==> config.mk <==
export PLATFORM = asap7
export DESIGN_NAME = seg_odometer
export DESIGN_NICKNAME = d
export VERILOG_FILES = /design/src/rtl/seg_odometer.sv
export SDC_FILE = /design/constraint.sdc
export NUM_CORES = 1
export LEC_CHECK = 0
export ABC_AREA = 1
export BUFFER_PORTS_ARGS = -buffer_cell BUFx2_ASAP7_75t_R
export CORE_ASPECT_RATIO = 1.4
export CORE_MARGIN = 2.5
export CORE_UTILIZATION = 30
export CORNER = WC
export CTS_BUF_LIST = BUFx2_ASAP7_75t_R
export DETAILED_ROUTE_END_ITERATION = 16
export GPL_TIMING_DRIVEN = 0
export MAX_ROUTING_LAYER = M5
export PLACE_DENSITY = 0.56
export SKIP_CTS_REPAIR_TIMING = 1
export SLEW_MARGIN = 40
export SYNTH_ARGS = -nofsm -noshare
export SYNTH_HDL_FRONTEND = slang
export SYNTH_SLANG_ARGS = --single-unit
==> constraint.sdc <==
# times in ps, capacitances in fF
create_clock -name clk -period 430 [get_ports clk]
set_input_delay 64.5 -clock clk [delete_from_list [all_inputs] [get_ports clk]]
set_output_delay 64.5 -clock clk [all_outputs]
set_load 1 [all_outputs]
==> src/rtl/seg_odometer.sv <==
// Parametrised BCD odometer with wrap/saturate boundary and a two-bus multiplexed 7-segment scan.
// Optional leading-zero blanking is enabled by defining SEG_ODO_LZ_BLANK_EN.
module seg_odometer #(
    parameter int DIGITS = 8,
    parameter bit WRAP   = 1'b1
) (
    input  logic                  clk,
    input  logic                  rst,
    input  logic                  en,
    input  logic                  run,
    input  logic                  clr,
    input  logic                  count_tick,
    input  logic                  scan_tick,
    input  logic [DIGITS-1:0]     dp,
    output logic [4*DIGITS-1:0]   bcd,
    output logic                  ovf,
    output logic                  sat,
    output logic [DIGITS-1:0]     seg_en,
    output logic [7:0]            seg_out0,
    output logic [7:0]            seg_out1
);

    localparam int IDX_W = (DIGITS > 2) ? $clog2(DIGITS) : 1;
    localparam int HALF  = DIGITS / 2;
    localparam logic [IDX_W-1:0] IDX_LAST = IDX_W'(DIGITS - 1);
    localparam logic [IDX_W-1:0] IDX_HALF = IDX_W'(HALF);

    function automatic logic [7:0] seg7(input logic [3:0] d);
        case (d)
            4'd0:    seg7 = 8'b1111_1100;
            4'd1:    seg7 = 8'b0110_0000;
            4'd2:    seg7 = 8'b1101_1010;
            4'd3:    seg7 = 8'b1111_0010;
            4'd4:    seg7 = 8'b0110_0110;
            4'd5:    seg7 = 8'b1011_0110;
            4'd6:    seg7 = 8'b1011_1110;
            4'd7:    seg7 = 8'b1110_0000;
            4'd8:    seg7 = 8'b1111_1110;
            4'd9:    seg7 = 8'b1111_0110;
            default: seg7 = 8'b0000_0000;
        endcase
    endfunction

    function automatic logic all_nines(input logic [4*DIGITS-1:0] v);
        logic r;
        r = 1'b1;
        for (int i = 0; i < DIGITS; i++) begin
            r = r & (v[4*i +: 4] == 4'd9);
        end
        return r;
    endfunction

    logic [4*DIGITS-1:0] bcd_q, bcd_d;
    logic                ovf_q, ovf_d;
    logic                sat_q, sat_d;
    logic [IDX_W-1:0]    idx_q, idx_d;
    logic [DIGITS-1:0]   seg_en_q, seg_en_d;
    logic [7:0]          seg_out0_q, seg_out0_d;
    logic [7:0]          seg_out1_q, seg_out1_d;

    logic [DIGITS-1:0]   blank_s;
    logic [3:0]          digit_s;
    logic [7:0]          glyph_s;
    logic [7:0]          pattern_s;
    logic                upper_s;

    // Counter next state: clear beats increment; the carry ripples through trailing 9s.
    always_comb begin
        logic carry;
        bcd_d = bcd_q;
        ovf_d = 1'b0;
        carry = 1'b1;
        if (clr) begin
            bcd_d = {(4*DIGITS){1'b0}};
        end else if (run && count_tick) begin
            if (all_nines(bcd_q)) begin
                if (WRAP) begin
                    bcd_d = {(4*DIGITS){1'b0}};
                    ovf_d = 1'b1;
                end else begin
                    bcd_d = bcd_q;
                end
            end else begin
                for (int i = 0; i < DIGITS; i++) begin
                    if (carry) begin
                        if (bcd_q[4*i +: 4] == 4'd9) begin
                            bcd_d[4*i +: 4] = 4'd0;
                        end else begin
                            bcd_d[4*i +: 4] = bcd_q[4*i +: 4] + 4'd1;
                            carry = 1'b0;
                        end
                    end else begin
                        bcd_d[4*i +: 4] = bcd_q[4*i +: 4];
                    end
                end
            end
        end else begin
            bcd_d = bcd_q;
        end
        sat_d = WRAP ? 1'b0 : all_nines(bcd_d);
    end

    // Scan index: held at digit 0 while the display is unpowered.
    always_comb begin
        if (!en) begin
            idx_d = {IDX_W{1'b0}};
        end else if (scan_tick) begin
            idx_d = (idx_q == IDX_LAST) ? {IDX_W{1'b0}} : idx_q + {{(IDX_W-1){1'b0}}, 1'b1};
        end else begin
            idx_d = idx_q;
        end
    end

`ifdef SEG_ODO_LZ_BLANK_EN
    // A digit blanks when it and everything above it are zero; digit 0 always shows.
    always_comb begin
        logic zero_above;
        zero_above = 1'b1;
        blank_s    = {DIGITS{1'b0}};
        for (int i = DIGITS - 1; i >= 0; i--) begin
            zero_above = zero_above & (bcd_q[4*i +: 4] == 4'd0);
            blank_s[i] = (i != 0) && zero_above;
        end
    end
`else
    // Blanking disabled: every digit shows its numeral.
    always_comb begin
        blank_s = {DIGITS{1'b0}};
    end
`endif

    // Display next state: select, glyph and bus steering all derive from the same idx_q.
    always_comb begin
        digit_s   = bcd_q[{idx_q, 2'b00} +: 4];
        glyph_s   = seg7(digit_s);
        pattern_s = {(blank_s[idx_q] ? 7'b000_0000 : glyph_s[7:1]), dp[idx_q]};
        upper_s   = (idx_q >= IDX_HALF);
        if (en) begin
            seg_en_d   = {{(DIGITS-1){1'b0}}, 1'b1} << idx_q;
            seg_out0_d = upper_s ? pattern_s : 8'h00;
            seg_out1_d = upper_s ? 8'h00 : pattern_s;
        end else begin
            seg_en_d   = {DIGITS{1'b0}};
            seg_out0_d = 8'h00;
            seg_out1_d = 8'h00;
        end
    end

    // State and output registers.
    always_ff @(posedge clk) begin
        if (rst) begin
            bcd_q      <= {(4*DIGITS){1'b0}};
            ovf_q      <= 1'b0;
            sat_q      <= 1'b0;
            idx_q      <= {IDX_W{1'b0}};
            seg_en_q   <= {DIGITS{1'b0}};
            seg_out0_q <= 8'h00;
            seg_out1_q <= 8'h00;
        end else begin
            bcd_q      <= bcd_d;
            ovf_q      <= ovf_d;
            sat_q      <= sat_d;
            idx_q      <= idx_d;
            seg_en_q   <= seg_en_d;
            seg_out0_q <= seg_out0_d;
            seg_out1_q <= seg_out1_d;
        end
    end

    assign bcd      = bcd_q;
    assign ovf      = ovf_q;
    assign sat      = sat_q;
    assign seg_en   = seg_en_q;
    assign seg_out0 = seg_out0_q;
    assign seg_out1 = seg_out1_q;

endmodule
### Yosys cells after proc, flatten, opt, wreduce, memory -nomap -nowiden

Memories as Yosys holds them, arrays and structs flattened. A register that Yosys moved wholly into a read port is not among the register bits.
Index checks and enable logic that the tools add are counted.
Widths: inputs -> output; s select.

| cells by class | value |
|---|---|
| $add $sub $neg | 9 |
| $lt $le $gt $ge | 2 |
| equality and inequality tests | 9 |
| shift operators | 2 |
| mux-type cells | 58 |
| bitwise operators | 10 |
| reductions and logical operators | 20 |

Operators by type and width:

| operator | count |
|---|---|
| $mux 4 | 15 |
| $mux 1 | 37 |
| $add 4x1->4 const B | 8 |
| $eq 4x4->1 const B | 8 |
| $mux 32 | 1 |
| $shiftx 32x6->4 | 1 |
| $reduce_and 2->1 | 7 |
| $reduce_bool 2->1 | 7 |
| $mux 3 | 3 |
| $reduce_or 3->1 | 3 |
| $shl 1x3->8 const A | 1 |
| $and 1x1->1 | 7 |
| $mux 7 | 1 |
| $lt 3x4->1 const B | 1 |
| $reduce_or 2->1 | 2 |
| $add 3x1->3 const B | 1 |
| $bmux 1 s3 | 1 |
| $eq 3x3->1 const B | 1 |
| $ge 3x3->1 const B | 1 |
| $not 1->1 | 3 |
| $logic_and 1x1->1 | 1 |

| word-level totals | value |
|---|---|
| register bits after elaboration | 60 |
| bits in read-only memories | 120 |
| bits of input ports | 15 |
| output and inout port bits | 58 |
| logic and storage cells | 125 |
| memories kept | 2 |

Memory list:

| memory | depth | width | read ports | clocked after Yosys merged registers in | write ports | RTL line | RTL |
|---|---|---|---|---|---|---|---|
| (no name shown) | 16 | 7 | 1 | 0 | 0 | 29 | `case (d)` |
| (no name shown) | 8 | 1 | 1 | 1 | 0 | 136 | `pattern_s = {(blank_s[idx_q] ? 7'b000_0000 : glyph_s[7:1]), dp[idx_q]};` |

### Longest topological paths before layout

Gate-level depths: netlist (run 1).

| logic depth | value |
|---|---|
| depth after elaboration | 37 |
| gate-level depth with buffers | 12 |
| gate-level depth less buffers | 11 |

### Worst setup path before layout (run 1)

OpenSTA, ideal clock, no wires.

| timing path | value |
|---|---|
| path type | flip-flop to flip-flop |
| start point | register bcd_q[1] (netlist: bcd[1]) |
| end point | register bcd_q[30] (netlist: bcd[30]) |
| library setup time | 29.5 ps |
| data arrival time | 398.5 ps |
| required time | 400.5 ps |
| slack | 2.0 ps |
| cell stages (with the launch flop) | 10 |
| buffers on the path | 0 |
| clock period less this slack | 428.0 ps |
| path through | DFFHQNx1 INVx4 NOR2x1 NAND3x2 NOR3x2 NAND3x2 NOR3x2 NAND2x1 INVx2 NOR2x2 |

| between the ends | value |
|---|---|
| cells in the longest elaborated chain, start to end | 31 |
| elaborated cells on any way between the ends | 39 |
| classes of those cells | 1 x eq/ne; 29 x mux; 7 x bitwise; 2 x reduce/logical |

RTL lines:

| element | RTL line | RTL |
|---|---|---|
| start: declaration | 53 | `logic [4*DIGITS-1:0] bcd_q, bcd_d;` |
| start signal: assignment | 152 | `bcd_q <= {(4*DIGITS){1'b0}};` |
| $eq 4x4->1 * | 48, 86 |  |
| $mux 1 | 86 | `if (bcd_q[4*i +: 4] == 4'd9) begin` |
| $mux 1 | 76 | `if (all_nines(bcd_q)) begin` |
| $mux 1 | 75 | `end else if (run && count_tick) begin` |
| $mux 1 | 73 | `if (clr) begin` |
| $mux 1 | 85 | `if (carry) begin` |
| $mux 1 | 76 |  |
| $mux 1 | 75 |  |
| [15 not listed] | -- |  |
| $mux 1 | 75 |  |
| $mux 1 | 73 |  |
| $mux 1 | 85 |  |
| $mux 1 | 76 |  |
| $mux 1 | 75 |  |
| $mux 1 | 73 |  |
| $reduce_bool 2->1 (no source line) | -- |  |
| $reduce_and 2->1 (no source line) | -- |  |

Every way passes the cells marked *; elsewhere a longest branch is shown, timed or not. The select of a mux whose other input is x is not followed.
A chain may end at the register's enable or synchronous reset.

### Worst setup path after layout (run 1)

| timing path | value |
|---|---|
| start point | register idx_q[0] |
| end point | register seg_out0_q[7] (netlist: seg_out0[7]) |

| between the ends | value |
|---|---|
| cells in the longest elaborated chain, start to end | 3 |
| elaborated cells on any way between the ends | 6 |
| classes of those cells | 1 x order compare; 1 x shift; 1 x mux; 1 x bitwise; 1 x reduce/logical; 1 x memory |

RTL lines:

| element | RTL line | RTL |
|---|---|---|
| start: declaration | 56 | `logic [IDX_W-1:0] idx_q, idx_d;` |
| start signal: assignment | 155 | `idx_q <= {IDX_W{1'b0}};` |
| start signal: assignment | 163 | `idx_q <= idx_d;` |
| $shiftx 32x6->4 / $ge 3x3->1 (equally long branches) | 134, 137 |  |
| $mem_v2 16x7 / $not 1->1 (equally long branches) | -- |  |
| $mux 7 / $reduce_or 3->1 (equally long branches) | -- |  |
| end signal: assignment | 165 | `seg_out0_q <= seg_out0_d;` |
| end: declaration | 58 | `logic [7:0] seg_out0_q, seg_out0_d;` |

Parallel ways exist; a longest one is shown, timed or not.

==> summary.md, run 1 <==
| Metric | Value |
|---|---|
| Initial Util | `30.6%` |
| Post-synthesis register bit count | `60` |
| Top cells by area, synth | `DFFHQNx1 (35%), NOR2x1 (8.1%), NAND2x1 (7.8%), INVx1 (5.4%), OAI21x1 (5.1%)` |
| Flop2flop setup slack | `-19 ps` |
| DR iter-0 viols | `70` |
| FF-to-FF path depth | `11` |
| Max Transition Viols Final | `0` |
| Mapped Cells | `418` |
| Clock Skew | `9.54 ps` |
| H-tree levels | `3` |
| CTS buffer count | `9` |
| Fill count | `844` |
| Critical Path Start | `idx_q[0]$_SDFFE_PP0P_` |
| CTS sink count | `60` |
| Final ANT Viol Nets | `0` |
| Register area share after synthesis | `34.6%` |
| Crit start category | `flip-flop` |
| Worst Path Arrival | `521 ps` |
| Status | `finished, violations left` |
| RePlAce Congestion | `0.598` |
| Wire per inst | `1.84 µm` |
| WL final | `~1200 µm` |
| Crit path top cell by count | `AOI21x1` |
| Vias in the first global route | `3,526` |
| Total track usage | `5.81%` |
| Reg2reg end | `seg_out0[7]$_SDFF_PP0_` |
| RSZ-0062 raised after global routing | `yes` |
| Leading area contributor after synthesis | `DFFHQNx1` |
| Crit share post-route | `104%` |
| Vias | `about 3,800` |
| CP required | `502 ps` |
| Die extent in x | `16.0 µm` |
| Largest net degree at the start of global routing | `11` |
| Worst-margin pin slew | `120 ps` |
| Post-synth top area share | `34.6%` |
| Top_reg_cell synth | `DFFHQNx1` |
| Non-filler cells, final | `667` |
| Ys async rst share | `0%` |
| Slowest CP cell | `DFFHQNx2` |
| Relative slew slack | `~62%` |
| CP cell instances | `INVx4, BUFx2, NAND2x1, AOI21x1, INVx1, AOI21x1, NOR2x2, AO21x2, INVx1, NAND2x1, AOI21x1` |
| Syn avg cell area | `roughly 0.12 µm²` |
| PnR worst setup slack | `-18.7 ps` |
| Min Tclk post-route | `449 ps` |
| CTS tree | `built` |
| Mapped Nets | `433` |
| CP peak stage delay | `between 100 and 150 ps` |
| Mapped Area | `50.5 µm²` |
| Clock-pin slew of the registers on the worst-case setup and hold paths | `49 ps` |
| Drt pass-1 iters | `2` |
| CTS root buf | `BUFx2` |
| Share of post-route cells with drive strength above 1 | `44.5%` |
| Pleak | `0.931 µW` |
| Placed Instances | `601` |
| Crit Path Class | `flip-flop to flip-flop` |
| HP Class | `input pin to flip-flop` |
| Hold_ws | `around 25 ps` |
| PD cells | `between 3000 and 4000 nW/µm²` |
| Port Buffers | `roughly 70` |
| Count leader, synth | `INVx1` |
| # IOs | `73` |
| Row cnt | `56` |
| Worst IR drop on VDD | `1.52 mV` |
| First-pass GRT wire length | `1850 µm` |
| Max Cap Viol | `0` |
| Total Nets Final | `566` |
| Worst setup EP type | `flip-flop` |
| Routed vias/inst | `5.64` |
| Clock Tree Buf Depth | `2` |
| Die Ht | `20.4 µm` |
| Setup violators final | `13` |
| RR Startpoint | `idx_q[0]$_SDFFE_PP0P_` |
| N_diodes | `0` |
| Hold Startpoint | `en` |
| Synth warn | `1` |
| Hold path depth | `3` |
| Grt total ovfl | `0` |
| Detailed placement HPWL | `996 µm` |
| WHS Endpoint | `seg_out0[3]$_SDFF_PP0_` |
| # DRC | `0` |
| Max FO, Critical Path | `5` |
| Failing checks | `negative setup slack` |
| Die area | `between 300 and 400 µm²` |
| Yosys cell types | `36` |
| Core Footprint | `165 µm²` |
| Final hold vios | `0` |
| Clk Latency, worst-skew pair | `96 ps` |
| Fmax | `roughly 2200 MHz` |
| P&R area growth vs syn | `28.9%` |
| Synth cell count leaders | `INVx1 (62), DFFHQNx1 (60), NOR2x1 (47), NAND2x1 (45), AND3x1 (24)` |
-- per-stage QoR --
step	setup WS, ps	setup TNS, ps	util (%)	total power, µW	area [µm²]
after floorplan	2.02	0	-	149	50.5
after global placement	-36.2	-416	35.8	154	59.0
after detailed placement	-40.0	-430	35.8	154	59.0
after CTS	-41.2	-638	36.4	220	60.1
after global routing	-34.5	-419	39.5	228	65.2
final	-18.7	-148	39.5	220	65.2
-- power breakdown --
| group | switching [µW] | internal (µW) | total (µW) | leakage (µW) |
|---|---|---|---|---|
| clock network | 47.7 | 21.9 | 69.6 | 0.0147 |
| registers | 0.671 | 130 | 131 | 0.154 |
| logic | 10.7 | 8.18 | 19.6 | 0.762 |
-- state kept, by name, summed over array words and instances, names as in the netlist --
register / count
bcd: 32
idx_q: 3
ovf: 1
seg_en: 8
seg_out0: 8
seg_out1: 8
-- critical path, delay by kind of cell (launching register included) --
| family | cells | cell delay (ps) |
|---|---|---|
| AOI/OAI and AO/OA | 4 | 121 |
| and+or+nand+nor | 3 | 63 |
| DFF | 1 | 129 |
| buffers and inverters | 4 | 110 |
-- layer usage --
layer | global-route usage (%) | routed length [µm]
M4 | 2.09 | 99
M6 | - | 0
M5 | 1.75 | 62
M7 | - | 0
M3 | 9.74 | 638
M2 | 8.04 | 423
-- kinds of logic after synthesis --
| group | count (synthesis) | share of synthesized area, % |
|---|---|---|
| and+or+nand+nor | 166 | 33.1 |
| other | 1 | 0.0865 |
| AOI/OAI and AO/OA | 89 | 20.0 |
| xor gates and xnor gates | 3 | 0.952 |
| buffers and inverters | 99 | 11.3 |
| DFF | 60 | 34.6 |
-- final cells by class --
cell class / count / area [µm²] / area share, %
Buffer: 10 / 1.31 / 2.01
Clock buffer: 10 / 0.729 / 1.12
Clock inverter: 5 / 0.365 / 0.559
Inverter: 89 / 4.48 / 6.87
Multi-Input combinational cell: 258 / 28.2 / 43.3
Sequential cell: 60 / 17.5 / 26.9
Tap cell: 112 / 3.27 / 5.01
Tie cell: 1 / 0.0437 / 0.0671
Timing Repair Buffer: 122 / 9.21 / 14.1
-- worst max-delay path by stage --
stage,cells after the start,to
global route,12,seg_out1[1]$_SDFF_PP0_
CTS,9,bcd[30]$_SDFFE_PP0P_
finish,11,seg_out0[7]$_SDFF_PP0_
global placement,9,bcd[30]$_SDFFE_PP0P_
floorplan,9,bcd[30]$_SDFFE_PP0P_
detailed placement,9,bcd[30]$_SDFFE_PP0P_
-- layout by cell type (no fill, tap or decap), drive strengths merged, types with 4 or more instances in the layout --
cell type	n
DFFHQN	60
INV	94
NOR2	55
BUF	142
AND4	7
AO22	4
AND2	12
NAND3	5
NAND2	48
OAI21	22
AOI21	21
AO21	12
AND3	25
OR3	6
AOI22	5
OA21	17
NOR3	5
No activity file was read; power rests on OpenSTA's default activity.
==> inputs of run 2 (changes only) <==
--- a/config.mk
+++ b/config.mk
@@ -7,7 +7,6 @@
 export LEC_CHECK = 0
 export ABC_AREA = 1
 export BUFFER_PORTS_ARGS = -buffer_cell BUFx2_ASAP7_75t_R
-export CORE_ASPECT_RATIO = 1.4
 export CORE_MARGIN = 2.5
 export CORE_UTILIZATION = 30
 export CORNER = WC
==> run 2 against run 1 <==
  * The run still ends with negative setup slack unresolved
  * Cell count fell by 4.0%
  * Count of clock-buffer cells in the layout unchanged
  * Clock skew fell by 0.14 ps
  * Maximum frequency up 1.7%
  * Power up 1.9%
  * Hold slack worse by 4.4 ps
  * Core utilization decreased by 0.56 points
  * Routed wire length is 3.1% lower
  * Final area fell by 2.1%
  * Via count decreased by 2.0%
==> summary.md, run 2 (synthesis results as in run 1) <==
| Metric | Value |
|---|---|
| M2 Routed Length | `just under 500 µm` |
| Most frequent cells in the layout | `BUFx2 (122), INVx1 (61), DFFHQNx1 (58)` |
| Core Footprint | `approximately 160 µm²` |
| CTS tree | `built` |
| Row cnt | `47` |
| Net Sw Frac | `about 28%` |
| Share of post-route cells with drive strength above 1 | `a little over two fifths` |
| Die extent in x | `18.0 µm` |
| Detailed placement HPWL | `~950 µm` |
| PnR worst setup slack | `-11.2 ps` |
| Max FO, Critical Path | `5` |
| Pre-CTS setup slack | `-37.7 ps` |
| Clk Latency, worst-skew pair | `97 ps` |
| WL M3 | `539 µm` |
| CTS sink count | `60` |
| Relative slew slack | `approximately 62%` |
| Number of flip-flops in the largest register | `32` |
| H-tree levels | `3` |
| Routed vias/inst | `5.76` |
| Die Ht | `around 18 µm` |
| P&R area growth vs syn | `26.2%` |
| Worst setup EP type | `flip-flop` |
| WL final | `1190 µm` |
| Drt pass-1 iters | `3` |
| Fmax | `2270 MHz` |
| HP Class | `input pin to flip-flop` |
| Most common cell after layout, fill and taps aside | `BUFx2` |
| PD cells | `about 3500 nW/µm²` |
| Crit share post-route | `103%` |
| Worst-margin pin slew | `~120 ps` |
| Port Buffers | `71` |
| # IOs | `73` |
| Final ANT Viol Nets | `0` |
| Switch Pwr | `a little over 60 µW` |
| First-pass GRT wire length | `1770 µm` |
| DR iter-0 viols | `45` |
| Crit start category | `flip-flop` |
| Setup violators final | `13` |
| Final hold vios | `0` |
| Status | `finished, violations left` |
| Sequential share of power | `between 50% and 60%` |
| Wire length on M4 | `approximately 130 µm` |
| Flop2flop setup slack | `-11 ps` |
| RePlAce Congestion | `0.604` |
| Clock network fraction of design power | `33.4%` |
| Area after DPL | `58.5 µm²` |
| Min Tclk post-route | `441 ps` |
| CTS root buf | `BUFx2` |
| CTS buffer count | `9` |
| Total Nets Final | `approximately 560` |
| Fin area | `63.8 µm²` |
| Wire per inst | `1.85 µm` |
| CP required | `between 500 and 600 ps` |
| Total track usage | `5.66%` |
| Worst Path Arrival | `approximately 510 ps` |
| Clock Skew | `9.40 ps` |
| Largest net degree at the start of global routing | `12` |
| Max Cap Viol | `0` |
| Grt total ovfl | `0` |
| Clock Tree Buf Depth | `2` |
| Vias in the first global route | `between 3,000 and 4,000` |
| Max Transition Viols Final | `0` |
| Crit Path Class | `flip-flop to flip-flop` |
| Comb pwr share | `8.3%` |
| Failing checks | `negative setup slack` |
| Pleak | `about 0.91 µW` |
| Initial Util | `30.9%` |
| Clock-pin slew of the registers on the worst-case setup and hold paths | `56 ps` |
| N_diodes | `0` |
| # DRC | `0` |
| Vias | `between 3,000 and 4,000` |
| Worst IR drop on VDD | `1.18 mV` |
| RSZ-0062 raised after global routing | `yes` |
| Die area | `323 µm²` |
| Int Power | `161 µW` |
## run 2: power groups by stage
stage / clock [µW] / sequential, µW / combinational [µW]
6_report: 74.9 / 131 / 18.6
5_1_grt: 82.3 / 131 / 19.8
4_1_cts: 77.6 / 131 / 17.5
3_5_place_dp: 0 / 137 / 17.4
3_3_place_gp: 0 / 137 / 17.4
2_1_floorplan: 0 / 137 / 12.3
## run 2: area by class of cell
cell class,count,area [µm²]
clock inverter,6,0.481
tap,94,2.74
timing repair buffer,112,8.35
fill,828,100
sequential,60,17.5
inverter,89,4.45
tie,1,0.0437
buffer,10,1.31
clock buffer,10,0.729
multi-input combinational,258,28.2
## run 2: worst paths after layout
kind | from | cells past startpoint | end
worst min-delay path | dp[6] | 3 | seg_out0[0]$_SDFF_PP0_
worst max-delay path | idx_q[0]$_SDFFE_PP0P_ | 12 | seg_out1[1]$_SDFF_PP0_
worst max register to register | idx_q[0]$_SDFFE_PP0P_ | 12 | seg_out1[1]$_SDFF_PP0_
worst min register to register | bcd[31]$_SDFFE_PP0P_ | 1 | bcd[31]$_SDFFE_PP0P_
## run 2: through the flow
step / setup TNS, ps / hold slack [ps] / std cells / utilization (%) / power, µW
floorplan: 0 / 75.5 / 418 / - / 149
global placement: -353 / 77.8 / 583 / 35.7 / 154
detailed placement: -354 / 78.7 / 583 / 35.7 / 154
CTS: -638 / -1.41 / 599 / 36.4 / 226
global route: -417 / 7.31 / 640 / 38.9 / 233
finish: -97.8 / 20.2 / 640 / 38.9 / 225
## run 2: worst max-delay path, cell delays in order (launching register included)
cell      delay (ps)
DFFHQNx2         122
INVx4             33
BUFx12f           34
NAND2x2           12
AOI21x1           17
INVx1             17
AOI21x1           26
NOR2x2            33
INVx3             19
OAI21x1           30
NAND2x1           37
NAND2x2           20
NOR2x1            16
## run 2: routing by layer
layer | share of wire (%) | track usage, % | up-vias
M1 | - | - | 1565
M2 | 41 | 9.45 | 1919
M3 | 45 | 8.13 | 165
M4 | 11 | 2.66 | 37
M5 | 2.4 | 1.02 | 0
M6 | 0 | - | 0
M7 | 0 | - | -
